The PDK used here is IHP SG13G2 with a modified .lib file: the timing, capacitance and power values were changed, while the .lef, .gds and wire RC files are unchanged. All results below are for the modified .lib, and differ from what the original PDK gives.

[src/rtl/mc_ctrl_fsm_pkg.sv]
// Shared definitions for the multicycle MIPS main controller: state encoding,
// opcode/funct values, datapath mux encodings and the internal control word.
package mips_pkg;

    typedef enum logic [3:0] {
        S_FETCH,
        S_DECODE,
        S_MEMADR,
        S_MEMRD,
        S_MEMWB,
        S_MEMWR,
        S_EXEC,
        S_ALUWB,
        S_BRANCH,
        S_ADDIEX,
        S_ADDIWB,
        S_JUMP
    } state_t;

    localparam logic [5:0] OP_RTYPE = 6'b000000;
    localparam logic [5:0] OP_J     = 6'b000010;
    localparam logic [5:0] OP_BEQ   = 6'b000100;
    localparam logic [5:0] OP_ADDI  = 6'b001000;
    localparam logic [5:0] OP_LW    = 6'b100011;
    localparam logic [5:0] OP_SW    = 6'b101011;

    localparam logic [5:0] FUNCT_SLL = 6'b000000;

    localparam logic [1:0] SRCB_RT     = 2'b00;
    localparam logic [1:0] SRCB_FOUR   = 2'b01;
    localparam logic [1:0] SRCB_IMM    = 2'b10;
    localparam logic [1:0] SRCB_IMMSH2 = 2'b11;

    localparam logic [1:0] ALU_ADD   = 2'b00;
    localparam logic [1:0] ALU_SUB   = 2'b01;
    localparam logic [1:0] ALU_FUNCT = 2'b10;

    localparam logic [1:0] PCSRC_ALU    = 2'b00;
    localparam logic [1:0] PCSRC_ALUOUT = 2'b01;
    localparam logic [1:0] PCSRC_JUMP   = 2'b10;

    typedef struct packed {
        logic       ir_write;
        logic       pc_write;
        logic       branch;
        logic       iord;
        logic       mem_write;
        logic       reg_dst_rtrd;
        logic       mem_to_reg;
        logic       enable_wreg;
        logic       alu_src_a;
        logic       apply_shift;
        logic [1:0] alu_src_b;
        logic [1:0] alu_alt_ctrl;
        logic [1:0] pc_src;
        logic       illegal;
    } ctrl_t;

    // States whose exit back to FETCH completes an instruction.
    function automatic logic state_retires(input state_t s);
        return (s == S_MEMWB)  || (s == S_MEMWR)  || (s == S_ALUWB) ||
               (s == S_BRANCH) || (s == S_ADDIWB) || (s == S_JUMP);
    endfunction

endpackage

[src/rtl/mc_ctrl_fsm_ctrl_out_dec.sv]
// Combinational lookup from controller state (plus the few gating inputs)
// to the datapath control word.
module ctrl_out_dec
    import mips_pkg::*;
(
    input  state_t     state_i,
    input  logic [5:0] op_i6,
    input  logic [5:0] funct_i6,
    input  logic       mem_ready_i,
    output ctrl_t      ctrl_o
);

    logic is_legal;

    assign is_legal = (op_i6 == OP_LW)   || (op_i6 == OP_SW)  ||
                      (op_i6 == OP_RTYPE) || (op_i6 == OP_BEQ) ||
                      (op_i6 == OP_ADDI)  || (op_i6 == OP_J);

    always_comb begin
        ctrl_o = '0;
        unique case (state_i)
            S_FETCH: begin
                ctrl_o.alu_src_b    = SRCB_FOUR;
                ctrl_o.alu_alt_ctrl = ALU_ADD;
                ctrl_o.pc_src       = PCSRC_ALU;
                ctrl_o.ir_write     = mem_ready_i;
                ctrl_o.pc_write     = mem_ready_i;
            end
            S_DECODE: begin
                // Branch target is precomputed here while the register file reads.
                ctrl_o.alu_src_b    = SRCB_IMMSH2;
                ctrl_o.alu_alt_ctrl = ALU_ADD;
                ctrl_o.illegal      = !is_legal;
            end
            S_MEMADR: begin
                ctrl_o.alu_src_a    = 1'b1;
                ctrl_o.alu_src_b    = SRCB_IMM;
                ctrl_o.alu_alt_ctrl = ALU_ADD;
            end
            S_MEMRD: begin
                ctrl_o.iord = 1'b1;
            end
            S_MEMWB: begin
                ctrl_o.mem_to_reg  = 1'b1;
                ctrl_o.enable_wreg = 1'b1;
            end
            S_MEMWR: begin
                ctrl_o.iord      = 1'b1;
                ctrl_o.mem_write = 1'b1;
            end
            S_EXEC: begin
                ctrl_o.alu_src_a    = 1'b1;
                ctrl_o.alu_src_b    = SRCB_RT;
                ctrl_o.alu_alt_ctrl = ALU_FUNCT;
                ctrl_o.apply_shift  = (funct_i6 == FUNCT_SLL);
            end
            S_ALUWB: begin
                ctrl_o.reg_dst_rtrd = 1'b1;
                ctrl_o.enable_wreg  = 1'b1;
                ctrl_o.apply_shift  = (funct_i6 == FUNCT_SLL);
            end
            S_BRANCH: begin
                ctrl_o.alu_src_a    = 1'b1;
                ctrl_o.alu_src_b    = SRCB_RT;
                ctrl_o.alu_alt_ctrl = ALU_SUB;
                ctrl_o.pc_src       = PCSRC_ALUOUT;
                ctrl_o.branch       = 1'b1;
            end
            S_ADDIEX: begin
                ctrl_o.alu_src_a    = 1'b1;
                ctrl_o.alu_src_b    = SRCB_IMM;
                ctrl_o.alu_alt_ctrl = ALU_ADD;
            end
            S_ADDIWB: begin
                ctrl_o.enable_wreg = 1'b1;
            end
            S_JUMP: begin
                ctrl_o.pc_src   = PCSRC_JUMP;
                ctrl_o.pc_write = 1'b1;
            end
            default: ctrl_o = '0;
        endcase
    end

endmodule

[src/rtl/mc_ctrl_fsm.sv]
// Multicycle MIPS main controller: state register, next-state logic and
// retired-instruction counter; control word comes from ctrl_out_dec.
module mc_ctrl_fsm
    import mips_pkg::*;
#(
    parameter int unsigned CNT_W = 32
) (
    input  logic             clk_i,
    input  logic             reset_ni,
    input  logic [5:0]       op_i6,
    input  logic [5:0]       funct_i6,
    input  logic             zero_i,
    input  logic             mem_ready_i,
    output logic             ir_write_o,
    output logic             pc_en_o,
    output logic             iord_o,
    output logic             mem_write_o,
    output logic             reg_dst_rtrd_o,
    output logic             mem_to_reg_o,
    output logic             enable_wreg_o,
    output logic             alu_src_a_o,
    output logic             apply_shift_o,
    output logic [1:0]       alu_src_b_o2,
    output logic [1:0]       alu_alt_ctrl_o2,
    output logic [1:0]       pc_src_o2,
    output logic             illegal_o,
    output logic [CNT_W-1:0] instr_count_o
);

    state_t             state_q, state_d;
    logic [CNT_W-1:0]   cnt_q, cnt_d;
    ctrl_t              ctrl;

    always_comb begin
        state_d = state_q;
        unique case (state_q)
            S_FETCH:  state_d = mem_ready_i ? S_DECODE : S_FETCH;
            S_DECODE: begin
                unique case (op_i6)
                    OP_LW, OP_SW: state_d = S_MEMADR;
                    OP_RTYPE:     state_d = S_EXEC;
                    OP_BEQ:       state_d = S_BRANCH;
                    OP_ADDI:      state_d = S_ADDIEX;
                    OP_J:         state_d = S_JUMP;
                    default:      state_d = S_FETCH;
                endcase
            end
            S_MEMADR: begin
                if (op_i6 == OP_LW)      state_d = S_MEMRD;
                else if (op_i6 == OP_SW) state_d = S_MEMWR;
                else                     state_d = S_FETCH;
            end
            S_MEMRD:  state_d = mem_ready_i ? S_MEMWB : S_MEMRD;
            S_MEMWB:  state_d = S_FETCH;
            S_MEMWR:  state_d = mem_ready_i ? S_FETCH : S_MEMWR;
            S_EXEC:   state_d = S_ALUWB;
            S_ALUWB:  state_d = S_FETCH;
            S_BRANCH: state_d = S_FETCH;
            S_ADDIEX: state_d = S_ADDIWB;
            S_ADDIWB: state_d = S_FETCH;
            S_JUMP:   state_d = S_FETCH;
            default:  state_d = S_FETCH;
        endcase
    end

    // Illegal opcodes leave DECODE for FETCH but never retire.
    always_comb begin
        cnt_d = cnt_q;
        if ((state_d == S_FETCH) && state_retires(state_q)) begin
            cnt_d = cnt_q + CNT_W'(1);
        end
    end

    always_ff @(posedge clk_i or negedge reset_ni) begin
        if (!reset_ni) begin
            state_q <= S_FETCH;
            cnt_q   <= '0;
        end else begin
            state_q <= state_d;
            cnt_q   <= cnt_d;
        end
    end

    ctrl_out_dec u_dec (
        .state_i     (state_q),
        .op_i6       (op_i6),
        .funct_i6    (funct_i6),
        .mem_ready_i (mem_ready_i),
        .ctrl_o      (ctrl)
    );

    assign ir_write_o      = ctrl.ir_write;
    assign pc_en_o         = ctrl.pc_write | (ctrl.branch & zero_i);
    assign iord_o          = ctrl.iord;
    assign mem_write_o     = ctrl.mem_write;
    assign reg_dst_rtrd_o  = ctrl.reg_dst_rtrd;
    assign mem_to_reg_o    = ctrl.mem_to_reg;
    assign enable_wreg_o   = ctrl.enable_wreg;
    assign alu_src_a_o     = ctrl.alu_src_a;
    assign apply_shift_o   = ctrl.apply_shift;
    assign alu_src_b_o2    = ctrl.alu_src_b;
    assign alu_alt_ctrl_o2 = ctrl.alu_alt_ctrl;
    assign pc_src_o2       = ctrl.pc_src;
    assign illegal_o       = ctrl.illegal;
    assign instr_count_o   = cnt_q;

endmodule

[config.mk]
export PLATFORM = ihp-sg13g2
export DESIGN_NAME = mc_ctrl_fsm
export DESIGN_NICKNAME = d
export VERILOG_FILES = /design/src/rtl/mc_ctrl_fsm_pkg.sv /design/src/rtl/mc_ctrl_fsm_ctrl_out_dec.sv /design/src/rtl/mc_ctrl_fsm.sv
export SDC_FILE = /design/constraint.sdc
export NUM_CORES = 1
export LEC_CHECK = 0
export BUFFER_PORTS_ARGS = -buffer_cell sg13g2_buf_2
export CORE_UTILIZATION = 48
export CTS_CLUSTER_SIZE = 5
export DETAILED_ROUTE_END_ITERATION = 10
export LIB_FILES = /design/modified/sg13g2_stdcell_typ_1p20V_25C.lib
export PLACE_DENSITY_LB_ADDON = 0.15
export SKIP_CTS_REPAIR_TIMING = 1
export SLEW_MARGIN = 5
export SYNTH_ARGS = -nofsm -noshare
export SYNTH_HDL_FRONTEND = slang
export SYNTH_SLANG_ARGS = --single-unit
[constraint.sdc]
create_clock -name clk_i -period 1.2 [get_ports clk_i]
set_input_delay 0.24 -clock clk_i [delete_from_list [all_inputs] [get_ports clk_i]]
set_output_delay 0.24 -clock clk_i [all_outputs]
set_load 0.03 [all_outputs]
[ihp-sg13g2_excerpts/config.mk]
# Excerpt of ihp-sg13g2/config.mk
# The design's config.mk overrides what is set with ?=.
export DONT_USE_CELLS += \
sg13g2_lgcp_1 \
sg13g2_sighold \
sg13g2_slgcp_1 \
sg13g2_dfrbp_2
export IO_PLACER_V ?= Metal2
export IO_PLACER_H ?= Metal3
export CORE_MARGIN ?= 17.5
export PLACE_DENSITY ?= 0.65
export MIN_ROUTING_LAYER    ?= Metal2
export MAX_ROUTING_LAYER    ?= Metal5
[ihp-sg13g2_excerpts/tech.lef]
# Excerpt of ihp-sg13g2/lef/sg13g2_tech.lef
LAYER Metal1
  TYPE ROUTING ;
  DIRECTION HORIZONTAL ;
  PITCH 0.42 ;
  WIDTH 0.16 ;
END Metal1
LAYER Metal2
  TYPE ROUTING ;
  DIRECTION VERTICAL ;
  PITCH 0.48 ;
  WIDTH 0.20 ;
END Metal2
LAYER Metal3
  TYPE ROUTING ;
  DIRECTION HORIZONTAL ;
  PITCH 0.42 ;
  WIDTH 0.20 ;
END Metal3
LAYER Metal4
  TYPE ROUTING ;
  DIRECTION VERTICAL ;
  PITCH 0.48 ;
  WIDTH 0.20 ;
END Metal4
LAYER Metal5
  TYPE ROUTING ;
  DIRECTION HORIZONTAL ;
  PITCH 0.42 ;
  WIDTH 0.20 ;
END Metal5
# Excerpt of ihp-sg13g2/lef/sg13g2_stdcell.lef
SITE CoreSite
  CLASS CORE ;
  SIZE 0.48 BY 3.78 ;
END CoreSite
[ihp-sg13g2_excerpts/setRC.tcl]
# Excerpt of ihp-sg13g2/setRC.tcl
# kohm/um and pF/um, for estimates until the routed wires are extracted.
set_layer_rc -layer Metal2 -resistance 2.53519E-03 -capacitance 1.69121E-04
set_layer_rc -layer Metal3 -resistance 1.54329E-03 -capacitance 1.82832E-04
set_layer_rc -layer Metal4 -resistance 6.31424E-04 -capacitance 1.66454E-04
set_layer_rc -layer Metal5 -resistance 6.84051E-04 -capacitance 8.57431E-05
set_wire_rc -signal -resistance 2.07259E-03 -capacitance 1.73072E-04
set_wire_rc -clock -resistance 2.48603E-03 -capacitance 1.44812E-04
[ihp-sg13g2_excerpts/modified/cells.lib]
/* Modified .lib (not the original IHP SG13G2 values) */
/* An excerpt, not the whole library; the values are the modified ones that the flow read. Cells:
   for some kinds of gate, the type with the most total area after synthesis. Some cells of the
   worst setup path after layout are included. Some of that path's arcs have their delay table, with
   only the index points near the path's slews and loads. Where several tables fit an arc's edges,
   the slowest sets its delay; tables that set no delay on this path are left out. The other tables
   are samples, cut to their first index points. Other cells, attributes and tables are omitted. */
/* /design/modified/sg13g2_stdcell_typ_1p20V_25C.lib (modified) */
library (sg13g2_stdcell_typ_1p20V_25C) {
  delay_model : table_lookup;
  capacitive_load_unit (1,pf);
  leakage_power_unit : "1pW";
  time_unit : "1ns";
  voltage_unit : "1V";
  nom_voltage : 1.2;
  power_lut_template (POWER_7x7ds1) {
    variable_1 : input_transition_time;
    variable_2 : total_output_net_capacitance;
  }
  lu_table_template (TIMING_DELAY_7x7ds1) {
    variable_1 : input_net_transition;
    variable_2 : total_output_net_capacitance;
  }
  power_lut_template (passive_POWER_7x1ds1) {
    variable_1 : input_transition_time;
  }
  cell (sg13g2_a21oi_1) {
    area : 9.072;
    cell_leakage_power : 172.86;
    pin (Y) {
      direction : "output";
      function : "!((A1*A2)+B1)";
    }
    pin (A1) {
      direction : "input";
      capacitance : 0.00271253;
      rise_capacitance : 0.00268733;
      fall_capacitance : 0.00273773;
    }
    pin (A2) {
      direction : "input";
      capacitance : 0.00274454;
      rise_capacitance : 0.00278624;
      fall_capacitance : 0.00270284;
    }
    pin (B1) {
      direction : "input";
      capacitance : 0.00259046;
      rise_capacitance : 0.00265392;
      fall_capacitance : 0.00252701;
    }
  }
  cell (sg13g2_a22oi_1) {
    area : 10.8486;
    pin (Y) {
      direction : "output";
      function : "!((A1*A2)+(B1*B2))";
      timing () {
        related_pin : "B2";
        timing_sense : negative_unate;
        timing_type : combinational;
        when : "(A1 * !A2)";
        cell_fall (TIMING_DELAY_7x7ds1) {
          index_1 ("0.0186, 0.0966, 0.174");
          index_2 ("0.001, 0.0234");
          values ( \
            "0.0328726, 0.122083", \
            "0.0568578, 0.161898", \
            "0.0704699, 0.196201" \
          );
        }
      }
    }
    pin (A1) {
      direction : "input";
      capacitance : 0.00279325;
      rise_capacitance : 0.00277251;
      fall_capacitance : 0.00281399;
    }
    pin (A2) {
      direction : "input";
      capacitance : 0.00278612;
      rise_capacitance : 0.00283235;
      fall_capacitance : 0.0027399;
    }
    pin (B1) {
      direction : "input";
      capacitance : 0.00273408;
      rise_capacitance : 0.00285754;
      fall_capacitance : 0.00261063;
    }
    pin (B2) {
      direction : "input";
      capacitance : 0.00271385;
      rise_capacitance : 0.00277091;
      fall_capacitance : 0.0026568;
    }
  }
  cell (sg13g2_and2_1) {
    area : 9.072;
    cell_leakage_power : 233.937;
    pin (X) {
      direction : "output";
      function : "(A*B)";
      timing () {
        related_pin : "A";
        timing_sense : positive_unate;
        timing_type : combinational;
        cell_rise (TIMING_DELAY_7x7ds1) {
          index_1 ("0.0186, 0.0966, 0.174");
          index_2 ("0.001, 0.0234, 0.039");
          values ( \
            "0.051712, 0.105364, 0.139452", \
            "0.07682, 0.131231, 0.16526", \
            "0.0932966, 0.148352, 0.182557" \
          );
        }
      }
    }
    pin (A) {
      direction : "input";
      capacitance : 0.00223745;
      rise_capacitance : 0.00223905;
      fall_capacitance : 0.00223585;
    }
    pin (B) {
      direction : "input";
      capacitance : 0.00223179;
      rise_capacitance : 0.00227876;
      fall_capacitance : 0.00218481;
    }
  }
  cell (sg13g2_buf_16) {
    area : 45.36;
    cell_leakage_power : 3338.79;
    pin (X) {
      direction : "output";
      function : "A";
      timing () {
        related_pin : "A";
        timing_sense : positive_unate;
        timing_type : combinational;
        cell_rise (TIMING_DELAY_7x7ds1) {
          index_1 ("0.0186, 0.0966");
          index_2 ("0.001, 0.3744");
          values ( \
            "0.0447757, 0.103954", \
            "0.074888, 0.135021" \
          );
        }
      }
    }
    pin (A) {
      direction : "input";
      capacitance : 0.0153449;
      rise_capacitance : 0.0156022;
      fall_capacitance : 0.0150876;
    }
  }
  cell (sg13g2_dfrbpq_1) {
    area : 48.9888;
    cell_leakage_power : 837.246;
    pin (Q) {
      direction : "output";
      function : "IQ";
      timing () {
        related_pin : "CLK";
        timing_sense : non_unate;
        timing_type : rising_edge;
        cell_rise (TIMING_DELAY_7x7ds1) {
          index_1 ("0.0186, 0.0966");
          index_2 ("0.001, 0.0234");
          values ( \
            "0.121923, 0.172814", \
            "0.151229, 0.202568" \
          );
        }
      }
    }
    pin (CLK) {
      direction : "input";
      capacitance : 0.00288047;
      rise_capacitance : 0.00308812;
      fall_capacitance : 0.0026382;
      internal_power () {
        rise_power (passive_POWER_7x1ds1) {
          index_1 ("0.0186, 0.0966, 0.174");
          values ( \
            "0.013919, 0.0134322, 0.0134655" \
          );
        }
      }
    }
    pin (D) {
      direction : "input";
      capacitance : 0.0014764;
      rise_capacitance : 0.00146591;
      fall_capacitance : 0.00148691;
    }
    pin (RESET_B) {
      direction : "input";
      capacitance : 0.00529013;
      rise_capacitance : 0.00530045;
      fall_capacitance : 0.00528152;
    }
    ff (IQ,IQN) {
      clear : "RESET_B'";
      clocked_on : "CLK";
      next_state : "D";
    }
  }
  cell (sg13g2_inv_1) {
    area : 5.4432;
    cell_leakage_power : 141.757;
    pin (Y) {
      direction : "output";
      function : "!(A)";
      timing () {
        related_pin : "A";
        timing_sense : negative_unate;
        timing_type : combinational;
        cell_rise (TIMING_DELAY_7x7ds1) {
          index_1 ("0.0186, 0.0966, 0.174");
          index_2 ("0.001, 0.0234");
          values ( \
            "0.0164518, 0.0679175", \
            "0.0318667, 0.101903", \
            "0.0395674, 0.128824" \
          );
        }
      }
    }
    pin (A) {
      direction : "input";
      capacitance : 0.00249468;
      rise_capacitance : 0.0025397;
      fall_capacitance : 0.00244967;
    }
  }
  cell (sg13g2_nand3_1) {
    area : 9.072;
    cell_leakage_power : 114.212;
    pin (Y) {
      direction : "output";
      function : "!(A*B*C)";
      timing () {
        related_pin : "A";
        timing_sense : negative_unate;
        timing_type : combinational;
        cell_rise (TIMING_DELAY_7x7ds1) {
          index_1 ("0.0186, 0.0966, 0.174");
          index_2 ("0.001, 0.0234");
          values ( \
            "0.0222882, 0.0777669", \
            "0.042886, 0.11516", \
            "0.053107, 0.144875" \
          );
        }
      }
      internal_power () {
        related_pin : "C";
        rise_power (POWER_7x7ds1) {
          index_1 ("0.0186, 0.0966");
          index_2 ("0.001, 0.0234");
          values ( \
            "0.00409793, 0.0041187", \
            "0.003728, 0.00393279" \
          );
        }
      }
    }
    pin (A) {
      direction : "input";
      capacitance : 0.00227502;
      rise_capacitance : 0.00230343;
      fall_capacitance : 0.0022466;
    }
    pin (B) {
      direction : "input";
      capacitance : 0.0023775;
      rise_capacitance : 0.00246078;
      fall_capacitance : 0.00229422;
    }
    pin (C) {
      direction : "input";
      capacitance : 0.00235354;
      rise_capacitance : 0.0024492;
      fall_capacitance : 0.00225789;
    }
  }
  cell (sg13g2_nor2b_1) {
    area : 9.072;
    pin (Y) {
      direction : "output";
      function : "!(A+!B_N)";
      timing () {
        related_pin : "B_N";
        timing_sense : positive_unate;
        timing_type : combinational;
        cell_rise (TIMING_DELAY_7x7ds1) {
          index_1 ("0.0186, 0.0966");
          index_2 ("0.001, 0.0234");
          values ( \
            "0.0718906, 0.203199", \
            "0.105429, 0.236985" \
          );
        }
      }
    }
    pin (A) {
      direction : "input";
      capacitance : 0.00289425;
      rise_capacitance : 0.00296741;
      fall_capacitance : 0.00282108;
    }
    pin (B_N) {
      direction : "input";
      capacitance : 0.00224327;
      rise_capacitance : 0.00227317;
      fall_capacitance : 0.00221338;
    }
  }
  cell (sg13g2_nor3_1) {
    area : 9.072;
    cell_leakage_power : 199.677;
    pin (Y) {
      direction : "output";
      function : "!(A+B+C)";
    }
    pin (A) {
      direction : "input";
      capacitance : 0.00298087;
      rise_capacitance : 0.00294043;
      fall_capacitance : 0.0030213;
    }
    pin (B) {
      direction : "input";
      capacitance : 0.00299204;
      rise_capacitance : 0.00298252;
      fall_capacitance : 0.00300156;
    }
    pin (C) {
      direction : "input";
      capacitance : 0.00286977;
      rise_capacitance : 0.00294642;
      fall_capacitance : 0.00279313;
    }
  }
  cell (sg13g2_o21ai_1) {
    area : 9.072;
    cell_leakage_power : 263.411;
    pin (Y) {
      direction : "output";
      function : "!((A1+A2)*B1)";
      timing () {
        related_pin : "A1";
        timing_sense : negative_unate;
        timing_type : combinational;
        cell_rise (TIMING_DELAY_7x7ds1) {
          index_1 ("0.0186, 0.0966");
          index_2 ("0.001, 0.0234, 0.039");
          values ( \
            "0.0501311, 0.16772, 0.248238", \
            "0.0715112, 0.192024, 0.272754" \
          );
        }
      }
    }
    pin (A1) {
      direction : "input";
      capacitance : 0.00296696;
      rise_capacitance : 0.00304848;
      fall_capacitance : 0.00288545;
    }
    pin (A2) {
      direction : "input";
      capacitance : 0.00293973;
      rise_capacitance : 0.00310424;
      fall_capacitance : 0.00277522;
    }
    pin (B1) {
      direction : "input";
      capacitance : 0.00282447;
      rise_capacitance : 0.00290367;
      fall_capacitance : 0.00274528;
    }
  }
  cell (sg13g2_or2_1) {
    area : 9.072;
    cell_leakage_power : 158.555;
    pin (X) {
      direction : "output";
      function : "(A+B)";
    }
    pin (A) {
      direction : "input";
      capacitance : 0.00261688;
      rise_capacitance : 0.00260686;
      fall_capacitance : 0.00262688;
    }
    pin (B) {
      direction : "input";
      capacitance : 0.00243495;
      rise_capacitance : 0.0024899;
      fall_capacitance : 0.00237999;
    }
  }
  cell (sg13g2_or2_2) {
    area : 10.8864;
    pin (X) {
      direction : "output";
      function : "(A+B)";
      timing () {
        related_pin : "B";
        timing_sense : positive_unate;
        timing_type : combinational;
        cell_fall (TIMING_DELAY_7x7ds1) {
          index_1 ("0.0186, 0.0966");
          index_2 ("0.001, 0.0468, 0.078");
          values ( \
            "0.1108, 0.187, 0.223404", \
            "0.144102, 0.220539, 0.257244" \
          );
        }
      }
    }
    pin (A) {
      direction : "input";
      capacitance : 0.00260346;
      rise_capacitance : 0.00259103;
      fall_capacitance : 0.00261589;
    }
    pin (B) {
      direction : "input";
      capacitance : 0.00242065;
      rise_capacitance : 0.00247619;
      fall_capacitance : 0.00236509;
    }
  }
  cell (sg13g2_xnor2_1) {
    area : 14.5152;
    cell_leakage_power : 525.871;
    pin (Y) {
      direction : "output";
      function : "!(A^B)";
      internal_power () {
        related_pin : "B";
        rise_power (POWER_7x7ds1) {
          index_1 ("0.0186, 0.0966, 0.174");
          index_2 ("0.001, 0.0234, 0.039");
          values ( \
            "0.00882967, 0.00879298, 0.00859265", \
            "0.00845539, 0.00863038, 0.00858786", \
            "0.00846159, 0.00864586, 0.00858482" \
          );
        }
      }
    }
    pin (A) {
      direction : "input";
      capacitance : 0.00522826;
      rise_capacitance : 0.00525913;
      fall_capacitance : 0.0051974;
    }
    pin (B) {
      direction : "input";
      capacitance : 0.00473213;
      rise_capacitance : 0.00475194;
      fall_capacitance : 0.00471232;
    }
  }
  cell (sg13g2_xor2_1) {
    area : 14.5152;
    pin (X) {
      direction : "output";
      function : "(A^B)";
      timing () {
        related_pin : "B";
        timing_sense : positive_unate;
        timing_type : combinational;
        when : "!A";
        cell_rise (TIMING_DELAY_7x7ds1) {
          index_1 ("0.0966, 0.174");
          index_2 ("0.001, 0.0234");
          values ( \
            "0.0647674, 0.14447", \
            "0.0777555, 0.157504" \
          );
        }
      }
    }
    pin (A) {
      direction : "input";
      capacitance : 0.0053431;
      rise_capacitance : 0.00540669;
      fall_capacitance : 0.0052795;
    }
    pin (B) {
      direction : "input";
      capacitance : 0.00477612;
      rise_capacitance : 0.0048516;
      fall_capacitance : 0.00470064;
    }
  }
}
(results with the modified .lib)
**Cells and area after synthesis, for the excerpt's cell types**

Instances and area:

| cell type | count | total area (µm²) |
|---|---|---|
| dfrbpq_1 | 36 | 1,763.6 |
| xnor2_1 | 27 | 391.9 |
| nand3_1 | 16 | 145.2 |
| xor2_1 | 8 | 116.1 |
| nor3_1 | 11 | 99.8 |
| and2_1 | 8 | 72.6 |
| o21ai_1 | 8 | 72.6 |
| a21oi_1 | 7 | 63.5 |
| nor2b_1 | 6 | 54.4 |
| inv_1 | 9 | 49.0 |
| buf_16 | 1 | 45.4 |
| a22oi_1 | 3 | 32.5 |
| or2_1 | 2 | 18.1 |
| other types (18) | 69 | 740.3 |
| all cells | 211 | 3,665.0 |

**Cell delays on the worst setup path of the routed design**

Extracted parasitics: loads include the wires, and delays are computed at the effective capacitance, not at the whole load.

- Kind: flip-flop to flip-flop
- Launch clock arrival: 0.1653 ns

Arc by arc:

| cell type | arc | edges | wire delay to the input (ns) | slew at the input (ns) | fanout | output load (pF) | cell delay (ns) |
|---|---|---|---|---|---|---|---|
| dfrbpq_1 | CLK->Q | rise->rise | 0.0000 | 0.0303 | 5 | 0.0221 | 0.1741 |
| nor2b_1 | B_N->Y | rise->rise | 0.0001 | 0.0753 | 2 | 0.0066 | 0.1292 |
| a22oi_1 | B2->Y | rise->fall | 0.0000 | 0.0725 | 2 | 0.0100 | 0.0897 |
| or4_1 | D->X | fall->fall | 0.0001 | 0.0816 | 3 | 0.0150 | 0.2096 |
| or2_2 | B->X | fall->fall | 0.0001 | 0.0787 | 6 | 0.0392 | 0.1996 |
| nor4_2 | B->Y | fall->rise | 0.0008 | 0.0874 | 1 | 0.0071 | 0.1653 |
| xor2_1 | B->X | rise->rise | 0.0000 | 0.1236 | 1 | 0.0017 | 0.0719 |

- Data arrival time: 1.2060 ns
- Data required time: 1.2793 ns
- Setup slack: 0.0732 ns

(results with the modified .lib)
==> key figures <==
Run status
  – Status: finished, final reports clean

STA
  – Final Skew: 0.002783 ns
  – RSZ-0062 raised after global routing: true
  – Setup Viol. Count Final: 0
  – Tightest Pin Transition: 0.1827 ns
  – Final hold vios: 0
  – Fin crit period: ~1.1 ns
  – Slew HR: 0.9271
  – Max-fanout violation count: 0
  – Final worst-path cycle share: 0.9390
  – Slew Viols, Final: 0
  – Max Freq: between 800 and 900 MHz

Hold path
  – WHS Path Cells: 1
  – Hold Startpoint: instr_count_o[31]$_DFFE_PN0P_
  – Hold endpoint: instr_count_o[31]$_DFFE_PN0P_
  – Worst Hold Class: flip-flop to flip-flop

Synthesis
  – Xor/xnor share of the synthesized area: 0.1386
  – Compound-Gate Fraction of Synth Area: 0.04948
  – Top cells by instance count after synthesis: 36 x dfrbpq_1, 27 x xnor2_1, 16 x nand3_1
  – Synth area leader: dfrbpq_1
  – Simple-gate share of the synthesized area: 0.2837
  – Top_reg_cell synth: dfrbpq_1
  – Most frequent cell after synthesis: dfrbpq_1
  – Dominant cells by area after synthesis: dfrbpq_1 48%, xnor2_1 11%, nand3_1 4.0%
  – Main combinational cell family by area after synthesis: simple AND/OR/NAND/NOR gates
  – Synth Area per Inst: 17.37 sq um
  – Cells after synthesis: 211
  – Synth top area share: 0.4812
  – Syn_nets: 227
  – Multiplexer area fraction after synthesis: 0
  – Synth Cell Area: 3665 sq um
  – Register area share after synthesis: 0.4812
  – Yosys reg bits: 36
  – Yosys warns: 1
  – Post-synth cell types: 31

Worst setup path
  – R2R cell count: 6
  – R2R Setup Slk: 0.07 ns
  – WP data required: 1.28 ns
  – Worst EP arrival: approximately 1.2 ns
  – Startpoint Class: flip-flop
  – Worst R2R Start: state_q[3]$_DFF_PN0_
  – CP Max Fanout: 6
  – Setup crit end kind: flip-flop
  – Reg-to-Reg End: instr_count_o[27]$_DFFE_PN0P_
  – Setup CP Type: flip-flop to flip-flop

Final layout
  – Nets@finish: 317
  – Fraction of layout cells with a size suffix above 1: 0.3234
  – Synth-to-Final Area Change: 24.46%
  – Post-Layout Inst Area: 4561 sq um
  – Filler cell count: 397
  – Antenna diodes: 0
  – Final Instance Count excl. Fillers: 303

Floorplanning
  – Die Footprint: between 10,000 and 15,000 sq um
  – Initial Util: 0.5073
  – Ports: 64
  – Core area: 7225 sq um
  – Die width: 122.4 microns
  – Die H: about 120 microns
  – Cell Rows: 22
  – Tap cells: 0

Power
  – Cell Int Power: 2820 uW
  – Sw Ratio: 0.1653
  – Power Density: 740.8 nW/um^2
  – Clock power share: 0.221
  – Pleak: 0.3953 uW
  – Comb pwr share: 0.129
  – Switch Pwr: 558.5 uW
  – Max IR drop VDD: ~5.4 mV
  – Seq pwr share: 0.651

CTS
  – CTS tree: done
  – # clock sinks: 36
  – Worst-path clk slew: 0.03 ns
  – Clock root buffer master: buf_4
  – CTS H-tree depth: 3
  – Clock Tree Buf Depth: 2
  – CTS Buf Count: 9
  – Clock latency on the worst-skew pair: 0.17 ns

Drt
  – Wire per inst: 22.85 microns
  – Via count: about 1.7k
  – DRT iter0 DRCs: 40
  – DR pass1 iterations: 6
  – Vias per cell: 5.627
  – Total Wirelength: 6.924 mm
  – DR DRC count: 0
  – DRT antenna net count: 0

Global routing
  – Largest net degree at the start of global routing: 9
  – First-pass GRT wire length: between 10 and 15 mm
  – Initial antenna violation count: 0
  – Total Routing Usage GR: 0.06560
  – Congestion Overflow GR: 0
  – Vias in the first global route: around 1.8k

Flow run
  – Max cap viols: 0

Placement
  – Post-Place Cells: roughly 290
  – Port Buf Inserts: 63
  – Hpwl dp: 5.518 mm
  – Placed inst area: about 4300 sq um
  – GP Congestion: 0.4979
sequential cells by signal, summed over array words and instances (netlist names):
signal         flops
state_q            4
instr_count_o     32
layout by cell type (no fill, tap or decap), types with 8 or more instances in the layout:
master	n
buf_4	14
nor2_1	10
and2_1	8
inv_1	9
nor3_1	11
xor2_1	8
o21ai_1	8
dfrbpq_1	36
nand2_1	12
nand4_1	11
xnor2_1	27
nand3_1	16
buf_1	18
buf_2	67
area by class of cell:
| type | instances | area (sq um) | share of cell area |
|---|---|---|---|
| repair buffers | 88 | 800.2 | 0.1754 |
| clock buffers | 13 | 188.7 | 0.04137 |
| flip-flops and latches | 36 | 1764 | 0.3866 |
| multi-input cells | 157 | 1760 | 0.3858 |
| inverters | 9 | 48.99 | 0.01074 |
logic make-up after synthesis:
kind of cell / count (synthesis)
AOI/OAI and AO/OA: 19
and+or+nand+nor: 103
xor gates and xnor gates: 35
DFF: 36
buffers and inverters: 18
per-layer routing:
layer / wire length, microns / track usage / vias up / share of wire
Metal1: - / - / 940 / -
Metal2: 3778 / 0.1555 / 750 / 0.55
Metal3: 3073 / 0.1117 / 15 / 0.44
Metal4: 72 / 0 / 0 / 0.010
Metal5: 0 / 0 / - / 0
power by group through the flow:
stage               registers (uW)  clock network (uW)  logic [uW]
floorplan                     2270                   0         217
global placement              2220                   0         420
detailed placement            2220                   0         421
CTS                           2200                 755         423
global route                  2210                 805         466
finish                        2200                 746         435
worst max-delay path, stage by stage, from the launching register on:
cell,delay (ns)
dfrbpq_1,0.17
nor2b_1,0.13
a22oi_1,0.09
or4_1,0.21
or2_2,0.20
nor4_2,0.17
xor2_1,0.07
metrics by stage:
step           total power, uW   TNS, ns  utilization  setup WS (ns)  hold WS (ns)
3_5_place_dp              2639         0       0.5974      0.0002459        0.2003
6_report                  3379         0       0.6313        0.07324        0.2034
5_1_grt                   3478  -0.01311       0.6313      -0.008771        0.2126
3_3_place_gp              2636         0       0.5974       0.003223        0.1999
2_1_floorplan             2486         0            -        0.07522        0.2521
4_1_cts                   3377  -0.01438       0.6236       -0.01438        0.2082
worst max-delay path by stage:
| stage | slack, ns | to | from |
|---|---|---|---|
| after floorplan | 0.08 | instr_count_o[26]$_DFFE_PN0P_ | state_q[0]$_DFF_PN0_ |
| after global placement | 0.003 | instr_count_o[20]$_DFFE_PN0P_ | op_i6[2] |
| after detailed placement | 0.0002 | instr_count_o[20]$_DFFE_PN0P_ | op_i6[1] |
| after CTS | -0.01 | apply_shift_o | state_q[2]$_DFF_PN0_ |
| after global routing | -0.009 | instr_count_o[14]$_DFFE_PN0P_ | state_q[3]$_DFF_PN0_ |
| final | 0.07 | instr_count_o[27]$_DFFE_PN0P_ | state_q[3]$_DFF_PN0_ |
Note: power is estimated with default switching activity, not from simulation.
